<file path="src/rtl/mem_stream_reader.sv">
// Sequential SRAM reader feeding a valid/ready stream through a
// 2-entry credit-managed output buffer.
module mem_stream_reader #(
  parameter int DATA_WIDTH = 32,
  parameter int ADDR_WIDTH = 16,
  parameter int LEN_WIDTH  = 16
) (
  input  logic                  clkIn,
  input  logic                  rstIn,
  input  logic [ADDR_WIDTH-1:0] cmdAddrIn,
  input  logic [LEN_WIDTH-1:0]  cmdLenIn,
  input  logic                  cmdValidIn,
  output logic                  cmdReadyOut,
  output logic [ADDR_WIDTH-1:0] memAddrOut,
  output logic                  memRdEnOut,
  input  logic [DATA_WIDTH-1:0] memDataIn,
  output logic [DATA_WIDTH-1:0] rdDataOut,
  output logic                  rdValidOut,
  input  logic                  rdReadyIn,
  output logic                  rdLastOut,
  output logic                  busyOut,
  output logic                  doneOut
);

  typedef enum logic [1:0] {
    IDLE,
    READ,
    DRAIN,
    DONE
  } state_e;

  state_e                state_q, state_d;
  logic [ADDR_WIDTH-1:0] addr_q, addr_d;
  logic [LEN_WIDTH-1:0]  len_q, len_d;
  logic [LEN_WIDTH-1:0]  issued_q, issued_d;
  logic [LEN_WIDTH-1:0]  popped_q, popped_d;
  logic [1:0]            cnt_q, cnt_d;
  logic                  inflight_q;
  logic [DATA_WIDTH-1:0] buf0_q, buf0_d;
  logic [DATA_WIDTH-1:0] buf1_q, buf1_d;

  logic       pop;
  logic       push;
  logic       issue;
  logic [2:0] occ;
  logic [1:0] lvl;

  assign cmdReadyOut = (state_q == IDLE);
  assign busyOut     = (state_q != IDLE);
  assign doneOut     = (state_q == DONE);
  assign memAddrOut  = addr_q;
  assign memRdEnOut  = issue;
  assign rdValidOut  = (cnt_q != 2'd0);
  assign rdDataOut   = buf0_q;
  assign rdLastOut   = rdValidOut &&
                       (popped_q == len_q - LEN_WIDTH'(1));

  // Occupancy after this cycle's pop, counting the read still in flight
  assign pop   = rdValidOut & rdReadyIn;
  assign push  = inflight_q;
  assign occ   = {1'b0, cnt_q} + {2'b0, inflight_q} - {2'b0, pop};
  assign issue = (state_q == READ) && (issued_q != len_q) &&
                 (occ < 3'd2);
  assign lvl   = cnt_q - {1'b0, pop};

  always_comb begin
    state_d  = state_q;
    addr_d   = addr_q;
    len_d    = len_q;
    issued_d = issued_q;
    popped_d = popped_q;
    cnt_d    = cnt_q + {1'b0, push} - {1'b0, pop};
    buf0_d   = buf0_q;
    buf1_d   = buf1_q;

    if (pop) buf0_d = buf1_q;
    if (push) begin
      if (lvl == 2'd0) buf0_d = memDataIn;
      else             buf1_d = memDataIn;
    end
    if (pop) popped_d = popped_q + LEN_WIDTH'(1);
    if (issue) begin
      addr_d   = addr_q + ADDR_WIDTH'(1);
      issued_d = issued_q + LEN_WIDTH'(1);
    end

    unique case (state_q)
      IDLE: begin
        if (cmdValidIn) begin
          addr_d   = cmdAddrIn;
          len_d    = cmdLenIn;
          issued_d = '0;
          popped_d = '0;
          state_d  = (cmdLenIn == '0) ? DONE : READ;
        end
      end
      READ: begin
        if (issue && (issued_q + LEN_WIDTH'(1) == len_q))
          state_d = DRAIN;
      end
      DRAIN: begin
        if (!inflight_q && (cnt_d == 2'd0)) state_d = DONE;
      end
      DONE: state_d = IDLE;
      default: state_d = IDLE;
    endcase
  end

  always_ff @(posedge clkIn) begin
    if (!rstIn) begin
      state_q    <= IDLE;
      addr_q     <= '0;
      len_q      <= '0;
      issued_q   <= '0;
      popped_q   <= '0;
      cnt_q      <= '0;
      inflight_q <= 1'b0;
      buf0_q     <= '0;
      buf1_q     <= '0;
    end else begin
      state_q    <= state_d;
      addr_q     <= addr_d;
      len_q      <= len_d;
      issued_q   <= issued_d;
      popped_q   <= popped_d;
      cnt_q      <= cnt_d;
      inflight_q <= issue;
      buf0_q     <= buf0_d;
      buf1_q     <= buf1_d;
    end
  end

endmodule

</file>
<file path="config.mk">
export PLATFORM = asap7
export DESIGN_NAME = mem_stream_reader
export DESIGN_NICKNAME = d
export VERILOG_FILES = /design/src/rtl/mem_stream_reader.sv
export SDC_FILE = /design/constraint.sdc
export NUM_CORES = 1
export LEC_CHECK = 0
export ABC_AREA = 1
export BUFFER_PORTS_ARGS = -buffer_cell BUFx4_ASAP7_75t_R
export CAP_MARGIN = 20
export CORE_MARGIN = 1.5
export CORE_UTILIZATION = 58
export CORNER = BC
export CTS_CLUSTER_DIAMETER = 15
export DETAILED_ROUTE_END_ITERATION = 12
export PLACE_DENSITY = 0.82
export REMOVE_ABC_BUFFERS = 1
export SKIP_CTS_REPAIR_TIMING = 1
export SYNTH_ARGS = -nofsm -noshare
export SYNTH_HDL_FRONTEND = slang
export SYNTH_SLANG_ARGS = --single-unit
</file>
<file path="constraint.sdc">
# times in ps, capacitances in fF
create_clock -name clkIn -period 280 [get_ports clkIn]
set_input_delay 14 -clock clkIn [delete_from_list [all_inputs] [get_ports clkIn]]
set_output_delay 14 -clock clkIn [all_outputs]
set_load 1 [all_outputs]
</file>
---- Yosys cells after proc, flatten, opt, wreduce, memory -nomap -nowiden ----
Index checks and enable logic that the tools add are counted.
cells by class
  add/subtract/negate cells ............... 9
  order comparisons ....................... 1
  equality and inequality tests ........... 9
  muxes and demuxes ....................... 17
  bitwise operators ....................... 2
  reduce and logical (&&, ||, !) cells .... 15
operator list
  cell                     count
  $mux W16                 9
  $mux W32                 3
  $add A16 B1 Y16 const B  3
  $eq A16 B16 Y1           2
  $logic_not A16 Y1        1
  $ne A16 B16 Y1           1
  $sub A16 B1 Y16 const B  1
  $mux W2                  4
  $pmux W2 S4              1
  $logic_not A2 Y1         3
  $logic_and A1 B1 Y1      5
  $eq A2 B2 Y1 const B     2
  $ne A2 B2 Y1 const B     2
  $reduce_and A2 Y1        2
  $reduce_bool A2 Y1       2
  $sub A2 B1 Y2            2
  $add A2 B1 Y3            1
  $lt A3 B2 Y1 const B     1
  $reduce_and A3 Y1        1
  $sub A3 B1 Y3            1
  $add A2 B1 Y2            1
  $eq A2 B1 Y1 const B     1
  $ne A2 B1 Y1 const B     1
  $and A1 B1 Y1            1
  2 further kinds          2
word-level totals
  register bits ........................... 133
  input port bits ......................... 68
  output and inout port bits .............. 54

---- Logic depth before layout (Yosys ltp) ----
Gate-level depths: netlist (run 1).
  word-level depth ........................ 8
  mapped depth ............................ 15

---- Least setup slack after synthesis (run 1) ----
OpenSTA, ideal clock, no wires.
  path kind ............................... flip-flop to flip-flop
  start point ............................. register cnt_q[1]
  end point ............................... register addr_q[12], in the netlist memAddrOut[12]
  library setup time ...................... 15.1 ps
  arrival ................................. 249.9 ps
  data required time ...................... 264.9 ps
  path slack .............................. 15.0 ps
  cell stages (with the launch flop) ...... 13
  path buffers ............................ 0
  path through ............................ DFFHQNx1 NAND2x2 NAND2x2 XOR2x2 NAND2x1 XOR2x2 NOR2x2 INVx4 NOR2x2 NAND2x2 NOR2x1 XOR2x2 OA21x2
on the way
  longest elaborated chain between the ends .. 8
  elaborated cells on any way between the ends .. 9
ends and longest elaborated chain
  what                     RTL line  text
  from (decl)              37        logic [1:0] cnt_q, cnt_d;
  from (signal assigned)   126       cnt_q <= cnt_d;
  $reduce_bool A2 Y1 (*)   53        assign rdValidOut = (cnt_q != 2'd0);
  via rdValidOut           18        output logic rdValidOut,
  $and A1 B1 Y1 (*)        59        assign pop = rdValidOut & rdReadyIn;
  $sub A3 B1 Y3 (*)        61        assign occ = {1'b0, cnt_q} + {2'b0, inflight_q} - {2'b0, pop};
  $lt A3 B2 Y1 (*)         63        (occ < 3'd2);
  $logic_and A1 B1 Y1 (*)  62        assign issue = (state_q == READ) && (issued_q != len_q) &&
  $mux W16 (*)             82        if (issue) begin
  $mux W16                 89        if (cmdValidIn) begin
  $mux W16 (*)             87        unique case (state_q)
  to (signal assigned)     122       addr_q <= addr_d;
  to (decl)                33        logic [ADDR_WIDTH-1:0] addr_q, addr_d;
Mark *: on every way through the listed nets, which the timed path passes. The rest lies on a longest branch.
A chain may end at the register's enable or synchronous reset.

---- Worst setup path in the final report (run 1) ----
  start point ............................. register len_q[1]
  end point ............................... output rdLastOut
on the way
  longest elaborated chain between the ends .. 3
ends and longest elaborated chain
  what                    RTL line  text
  from (decl)             34        logic [LEN_WIDTH-1:0] len_q, len_d;
  from (signal assigned)  123       len_q <= len_d;
  $sub A16 B1 Y16         56        (popped_q == len_q - LEN_WIDTH'(1));
  $eq A16 B16 Y1          56
  $logic_and A1 B1 Y1     55        assign rdLastOut = rdValidOut &&
  to (decl)               20        output logic rdLastOut,
Every way passes these cells.

==> out/metrics.yaml, run 1 <==
status: "finished with violations"
violations: "setup timing"
route.detailed.drc: 0
cts-root-buf: "BUFx4"
timing.fmax_mhz: 3059
p_seq_share_pct: 31.4
crit_path_start_kind: "flip-flop"
pwr-share-comb_pct: 41.3
die_x_um: 16.69
netlist_area_um2: 108.7
synth_cells: 907
power.share.switching_pct: 31.95
area_delta_synth_final_pct: 32.09
fin_hold_ws_ps: 2.118
routedWlPerCell_um: 1.832
setup.worst_path.class: "flip-flop to output pin"
path_cells: "NAND2x2 -> NOR2x2 -> NAND2x2 -> NOR2x2 -> NAND2x2 -> NOR2x1 -> NAND2x1 -> NOR2x1 -> AND2x4 -> AO21x1 -> NAND2x1 -> XOR2x2 -> NOR3x1 -> BUFx4f"
hold_violations: 0
crit_slowest_cell: "DFFHQNx1"
viasPerCell: 6.526
crit_fanout: 4
ys_seq_area_share_pct: 35.70
final_common_cell: "INVx1"
std_cell_rows: 50
clk_latency_ps: 63
rsz0062_at_grt: "true"
synthDistinctLibCells: 32
mostFrequentLayoutCells: "182 x INVx1, 173 x BUFx2, 132 x DFFHQNx1"
ys_ff_latch: 133
start_util_pct: 58.91
p_switching_w: 0.0009973
slew_headroom_pct: 57.54
period_minus_slack_ps: 326.9
die_area_um2: 278.4
maxCapViolCount: 0
routabilityCongestion: 0.5764
diodes: 0
power.total_w: 0.003122
cp_slowest_stage_delay_ps: 43
wl_um: 2422
htreeDepth: 4
power_density_nw_per_um2: 21750
hp-class: "primary input to flip-flop"
ff_latch_area_um2: 38.80
placed_area_um2: 123.0
multi_input_area_um2: 58.99
critPathRequiredTime_ps: 266
grt_pass1_vias: 7349
io_pins: 122
grt_pass1_wl_um: 3409
leakagePower_nw: 97.13
place_hpwl_um: 1545
setup_violations: 2
crit_top_cell: "NAND2x2"
dp.cells: 1110
ys_top_cells_by_area: "DFFHQNx1 36%, OA211x2 7.7%, INVx1 7.4%"
antenna_left: 0
dieHeight_um: 16.69
fin_tns_setup_ps: -51.45
cts.sinks: 133
layout-drive-gt1-share_pct: 48.28
nFillCells: 819
syn_area_per_cell_um2: 0.1198
clk_pin_slew_worst_paths_ps: 13
whs_path_depth: 5
peakVddDrop_mv: 7.991
final_cell_area_um2: 143.5
r2r_cells: 12
layout.nets: 1277
cts_buffers: 17
tightest_slew_ps: 135.9
vias: 8627
fin_cells: 1322
endpoint_kind: "output pin"
maxSlewViolCount: 0
gr-total-overflow: 0
grtUsageTotal_pct: 9.249
yosysWarnings: 1
cell_internal_pwr_w: 0.002124
cts_tree: "built"
drt_iter0_drc: 141
arrival_ps: 313
grt_max_degree: 68
yosys.area.top_type: "DFFHQNx1"
portBuffers: 121
dr.pass1.iters: 4
min_period_over_period_pct: 116.8
clockBufferDepth: 2
skew_ps: 4.378
clkPwrFrac_pct: 27.2
yosysTopAreaCellShare_pct: 35.70
design.core.area_um2: 184.4
setup_slack_ps: -46.95
-- routing by layer --
metal	track usage, %	vias up	routed length [um]
M2	19.19	4552	840
M3	18.53	473	1249
M7	0	-	0
M1	-	3529	-
M6	0	0	0
M4	4.546	73	258
M5	2.860	0	74
-- kinds of logic after synthesis --
| group | count (synthesis) | share of synthesized area, % |
|---|---|---|
| AOI/OAI and AO/OA | 251 | 24.10 |
| and+or+nand+nor | 239 | 21.19 |
| buffers and inverters | 225 | 10.29 |
| DFF | 133 | 35.70 |
| xor gates and xnor gates | 59 | 8.722 |
-- final timing paths --
check / startpoint / to / slack, ps
worst min-delay path: memDataIn[28] / buf1_q[28] / 2
worst max register to register: issued_q[1] / state_q[0] / 24
worst max-delay path: len_q[1] / rdLastOut / -47
worst min register to register: issued_q[1] / issued_q[1] / 43
-- registers in the layout, indices dropped and copies added (netlist names) --
register / cells
len_q: 16
popped_q: 16
cnt_q: 2
buf1_q: 32
state_q: 2
memAddrOut: 16
issued_q: 16
inflight_q: 1
rdDataOut: 32
-- power groups by stage --
| stage | Combinational, W | Sequential, W | Clock [W] |
|---|---|---|---|
| 2_1_floorplan | 0.000866 | 0.00100 | 0 |
| 3_5_place_dp | 0.00116 | 0.00100 | 0 |
| 4_1_cts | 0.00116 | 0.000981 | 0.000850 |
| 6_report | 0.00129 | 0.000981 | 0.000850 |
| 5_1_grt | 0.00134 | 0.000987 | 0.000874 |
| 3_3_place_gp | 0.00115 | 0.00100 | 0 |
-- layout make-up --
class,count,share of cell area (%)
sequential,133,27.03
inverter,184,5.649
clock buffer,21,3.200
clock inverter,11,1.686
tap,100,2.032
multi-input combinational,549,41.11
timing repair buffer,324,19.29
-- metrics by stage --
step	worst slack [ps]	utilization, %
6_report	-46.95	77.81
5_1_grt	-57.66	77.81
4_1_cts	-55.80	70.47
3_5_place_dp	11.80	66.66
3_3_place_gp	15.69	66.66
2_1_floorplan	-43.20	-
-- worst max-delay path, delay by kind of cell (launching register included) --
kind                      cells  cell delay, ps
DFF                           1              43
and+or+nand+nor              11             147
AOI/OAI and AO/OA             1              17
xor gates and xnor gates      1              27
buffers and inverters         1              15
-- synth_stat cells --
cell type,n
INVx1,183
DFFHQNx1,133
NAND2x1,85
AO21x1,79
OA211x2,72
OA21x2,63
NOR2x1,55
BUFx2,38
XOR2x2,30
XNOR2x2,28
AND3x1,27
AND2x2,22
OAI21x1,17
AOI21x1,16
AND4x1,9
NAND3x1,8
NOR3x1,7
NAND2x2,6
OR4x1,6
OR5x1,6
NOR2x2,4
BUFx3,2
OR2x2,2
AND3x2,1
AND5x1,1
AO22x1,1
AOI211x1,1
AOI22x1,1
BUFx6f,1
INVx4,1
OAI22x1,1
XOR2x1,1
(Power assumes the default switching activity.)
==> run 2, diff against run 1 <==
Settings changed: CORE_UTILIZATION 58 to 53, PLACE_DENSITY 0.82 to 0.79.
Clock period 280 ps to 290 ps, I/O delays scaled along.
==> run 2 against run 1 <==
The run still ends with setup timing unresolved. Core utilization down 6.8 points. Sequential share of layout area up 0.26 points. Sequential power down 3.2%. Critical path depth unchanged. Clock-buffer cell count down 3. Worst setup slack better by 6.2 ps. Clock skew up 0.48 ps. Design area down 1.0%. Global-route usage down 0.53 points. Via count down 0.74%. Clock power down 12%. Register-to-register slack worse by 10 ps. Largest cell class unchanged.
==> out/metrics.yaml, run 2 (synthesized netlist as in run 1, its figures left out) <==
rsz0062_at_grt: "true"
route.detailed.drc: 0  # unchanged
fin_util_pct: 70.98  # -6.8 points
start_util_pct: 54.28  # -4.6 points
endpoint_kind: "output pin"
pwr-share-comb_pct: 42.1  # +0.8 points
violations: "setup timing"
power.share.switching_pct: 33.23  # +1.3 points
crit_path_start_kind: "flip-flop"
p_switching_w: 0.0009753  # -2.2%
die_area_um2: 299.9  # +7.7%
fin_tns_setup_ps: -40.74  # +10.71 ps
period_minus_slack_ps: 330.7
dieHeight_um: 17.32  # +3.8%
dr.pass1.iters: 4  # unchanged
clk_pin_slew_worst_paths_ps: 13  # about the same
grt_pass1_wl_um: 3437  # +0.82%
wl_um: 2357  # -2.7%
clkPwrFrac_pct: 25.6  # -1.6 points
drt_iter0_drc: 189  # +34%
layout.nets: 1268  # -0.70%
peakVddDrop_mv: 6.802  # -15%
std_cell_rows: 52  # +4.0%
mostFrequentLayoutCells: "182 x INVx1, 166 x BUFx2, 133 x DFFHQNx1"
cts.sinks: 133  # unchanged
hold_path_end: "popped_q[0]"
r2r_cells: 13  # +1
clk_latency_ps: 63  # about the same
hold_start: "rdReadyIn"
antenna_left: 0  # unchanged
rrSetupSlack_ps: 13  # -10 ps
routedWlPerCell_um: 1.790  # -2.3%
setup.worst_path.class: "flip-flop to output pin"
slew_headroom_pct: 62.17  # +4.6 points
r2r_start: "len_q[0]"
vias: 8563  # -0.74%
setup_slack_ps: -40.74  # +6.209 ps
gr-total-overflow: 0  # unchanged
routabilityCongestion: 0.5707  # -0.99%
io_pins: 122  # unchanged
area_delta_synth_final_pct: 30.76
final_cell_area_um2: 142.1  # -1.0%
crit_fanout: 4  # unchanged
timing.fmax_mhz: 3024
die_x_um: 17.32  # +3.8%
layout-drive-gt1-share_pct: 47.90  # -0.38 points
cell_internal_pwr_w: 0.001960  # -7.7%
grt_pass1_vias: 7270  # -1.1%
maxSlewViolCount: 0  # unchanged
portBuffers: 121  # unchanged
maxCapViolCount: 0  # unchanged
htreeDepth: 4  # unchanged
critPathRequiredTime_ps: 276  # +10 ps
arrival_ps: 316  # +3 ps
whs_path_depth: 5  # unchanged
cts-root-buf: "BUFx4"
tightest_slew_ps: 121.1  # -14.82 ps
cts_tree: "built"
place_hpwl_um: 1581  # +2.3%
cts_buffers: 17  # unchanged
min_period_over_period_pct: 114.0
power_density_nw_per_um2: 20660  # -5.0%
diodes: 0  # unchanged
skew_ps: 4.856  # +0.4784 ps
status: "finished with violations"
hold_violations: 0  # unchanged
leakagePower_nw: 95.81  # -1.4%
final_common_cell: "INVx1"
viasPerCell: 6.502  # -0.37%
grtUsageTotal_pct: 8.714  # -0.53 points
placed_area_um2: 122.5  # -0.33%
design.core.area_um2: 200.2  # +8.5%
p_seq_share_pct: 32.4  # +1.0 points
r2r_end: "memAddrOut[12]"
grt_max_degree: 58  # -15%
clockBufferDepth: 2  # unchanged
setup_violations: 1  # -1
hp-class: "primary input to flip-flop"
==> run 2: final cells by class <==
class	count	area, um^2
inverter	184	8.106
fill	948	58.09
tap	104	3.033
clock buffer	18	3.601
sequential	133	38.78
multi-input combinational	549	59.05
clock inverter	14	2.464
timing repair buffer	315	27.03
==> run 2: worst max path at each step <==
stage	slack, ps	from	endpoint	depth (start not counted)
CTS	-55	len_q[0]	rdLastOut	14
detailed placement	14	len_q[0]	rdLastOut	14
floorplan	-33	cnt_q[1]	memAddrOut[12]	12
finish	-41	len_q[1]	rdLastOut	14
global route	-54	len_q[1]	rdLastOut	14
global placement	19	len_q[0]	rdLastOut	14
==> run 2: power by group through the flow <==
stage / Combinational (W) / Sequential [W] / Clock [W]
after floorplan: 0.000836 / 0.000969 / 0
after global placement: 0.00110 / 0.000972 / 0
after detailed placement: 0.00110 / 0.000973 / 0
after CTS: 0.00111 / 0.000950 / 0.000753
after global routing: 0.00129 / 0.000956 / 0.000778
final: 0.00123 / 0.000950 / 0.000750
==> run 2: per-layer routing <==
metal	part of all wire, %	wire [um]	up-vias	GRT usage (%)
M1	-	-	3511	-
M2	37	874	4539	18.47
M3	50	1176	435	16.93
M4	10	236	76	4.718
M5	3.0	70	2	2.627
M6	0	0	0	0
M7	0	0	-	0
==> run 2: worst max-delay path, cell delays in order, from the launching register on <==
cell and delay (ps):
DFFHQNx1 44, NAND2x2 17, NOR2x2 12, NAND2x2 15, NOR2x2 12, NAND2x2 12, NOR2x1 11, NAND2x1 15
NOR2x1 14, AND2x4 20, AO21x1 17, NAND2x1 11, XOR2x2 26, NOR3x1 11, BUFx4f 15
==> run 2: stage by stage <==
stage / total power [W] / setup slack (ps) / std cells / hold WS (ps)
floorplan: 0.001805 / -33.20 / 866 / 13.25
global placement: 0.002072 / 19.23 / 1108 / 36.33
detailed placement: 0.002077 / 13.52 / 1108 / 36.63
CTS: 0.002812 / -54.85 / 1140 / -30.35
global route: 0.003021 / -54.32 / 1317 / 0.2984
finish: 0.002935 / -40.74 / 1317 / 1.875
==> run 3, diff against run 2 <==
Settings changed: RECOVER_POWER set to 100.
==> run 3 against run 2 <==
The flow still finishes with violations (setup timing). Worst setup slack better by 0.097 ps. Core utilization fell by 0.25 points. Die area unchanged. Largest power group unchanged. Non-clock buffer count is the same. Global-route usage is the same. Sequential share of layout area increased by 0.096 points.
==> out/metrics.yaml, run 3 (synthesized netlist as in run 1, its figures left out) <==
m2Wirelength_um: 869  # -0.57%
gr-total-overflow: 0  # unchanged
whs_path_depth: 5  # unchanged
slew_headroom_pct: 62.06  # -0.11 points
routabilityCongestion: 0.5707  # unchanged
wl_um: 2349  # -0.34%
layout-drive-gt1-share_pct: 47.49  # -0.41 points
grtUsageTotal_pct: 8.714  # unchanged
rsz0062_at_grt: "true"
place_hpwl_um: 1581  # unchanged
diodes: 0  # unchanged
peakVddDrop_mv: 6.181  # -9.1%
clk_latency_ps: 63  # about the same
final_cell_area_um2: 141.6  # -0.35%
io_pins: 122  # unchanged
skew_ps: 4.990  # +0.1340 ps
portBuffers: 121  # unchanged
die_area_um2: 299.9  # unchanged
maxCapViolCount: 0  # unchanged
hold_violations: 0  # unchanged
setup.worst_path.class: "flip-flop to output pin"
maxSlewViolCount: 0  # unchanged
dieHeight_um: 17.32  # unchanged
grt_max_degree: 58  # unchanged
grt_pass1_vias: 7270  # unchanged
layout.nets: 1268  # unchanged
arrival_ps: 316  # about the same
setup_slack_ps: -40.64  # +0.09730 ps
final_common_cell: "INVx1"
area_delta_synth_final_pct: 30.30
clockBufferDepth: 2  # unchanged
routedWlPerCell_um: 1.784  # -0.34%
cts.sinks: 133  # unchanged
wl_m3_um: 1171  # -0.43%
crit_path_start_kind: "flip-flop"
setup_violations: 7  # +6
start_util_pct: 54.28  # unchanged
mostFrequentLayoutCells: "183 x INVx1, 176 x BUFx2, 133 x DFFHQNx1"
dr.pass1.iters: 4  # unchanged
htreeDepth: 4  # unchanged
violations: "setup timing"
vias: 8507  # -0.65%
dr_wl_m4_um: 238  # +0.85%
r2r_cells: 13  # unchanged
std_cell_rows: 52  # unchanged
endpoint_kind: "output pin"
drt_iter0_drc: 202  # +6.9%
nFillCells: 953  # +0.53%
antenna_left: 0  # unchanged
power_density_nw_per_um2: 20610  # -0.26%
cts_tree: "built"
status: "finished with violations"
crit_fanout: 4  # unchanged
route.detailed.drc: 0  # unchanged
grt_pass1_wl_um: 3437  # unchanged
cts_buffers: 17  # unchanged
viasPerCell: 6.459  # -0.65%
cts-root-buf: "BUFx4"
design.core.area_um2: 200.2  # unchanged
hp-class: "primary input to flip-flop"
fin_util_pct: 70.73  # -0.25 points
placed_area_um2: 122.5  # unchanged
tightest_slew_ps: 121.4  # +0.3657 ps
timing.fmax_mhz: 3024  # about the same
critPathRequiredTime_ps: 276  # about the same
leakagePower_nw: 95.06  # -0.78%
die_x_um: 17.32  # unchanged
clk_pin_slew_worst_paths_ps: 13  # about the same
period_minus_slack_ps: 330.6  # -0.09730 ps
min_period_over_period_pct: 114.0  # about the same
-- run 3: cell count changes in the layout (fill, tap and decap cells not counted) --
cell	delta
NOR2x2	-2
BUFx6f	-2
NAND2x2	-1
INVx1	+1
INVx4	-1
BUFx2	+10
AND3x2	-1
AND3x1	+1
NAND2x1	+1
NOR2x1	+2
BUFx3	-8
-- run 3: layer usage --
layer	part of all wire [%]	GRT usage [%]
M5	2.9	2.627
M4	10	4.718
M7	0	0
M2	37	18.47
M6	0	0
M3	50	16.93
-- run 3: where the power goes --
part | internal [W] | leakage (nW) | total, W | switching [W]
clock | 0.000392 | 4.78 | 0.000750 | 0.000357
sequential | 0.000880 | 21.8 | 0.000949 | 0.0000692
combinational | 0.000678 | 68.5 | 0.00122 | 0.000540
-- run 3: final timing paths --
path | start | to | slack, ps
min | memDataIn[16] | buf1_q[16] | 3
min reg2reg | issued_q[1] | issued_q[1] | 41
max reg2reg | len_q[0] | memAddrOut[12] | -20
max | len_q[1] | rdLastOut | -41
-- run 3: layout make-up --
type	count	area [um^2]	area share [%]
multi-input cells	549	58.86	41.58
repair buffers	315	26.77	18.91
clock buffers	18	3.601	2.544
inverters	184	8.063	5.695
flip-flops and latches	133	38.78	27.39
clock inverters	14	2.464	1.740
well taps	104	3.033	2.142
-- run 3: worst max-delay path, cell delays in order, from the launching register on --
cell and delay (ps):
DFFHQNx1 44, NAND2x2 17, NOR2x2 12, NAND2x2 15, NOR2x2 12, NAND2x2 12
NOR2x1 11, NAND2x1 15, NOR2x1 14, AND2x4 20, AO21x1 17, NAND2x1 11
XOR2x2 26, NOR3x1 11, BUFx4f 15
-- run 3: metrics by stage --
step,std cells,total power [W],setup TNS (ps),worst slack [ps],hold WS [ps]
2_1_floorplan,866,0.001805,-209.9,-33.20,13.25
3_3_place_gp,1108,0.002072,0,19.23,36.33
3_5_place_dp,1108,0.002077,0,13.52,36.63
4_1_cts,1140,0.002812,-58.54,-54.85,-30.35
5_1_grt,1317,0.003004,-204.2,-54.32,0.3001
6_report,1317,0.002917,-112.2,-40.64,3.085
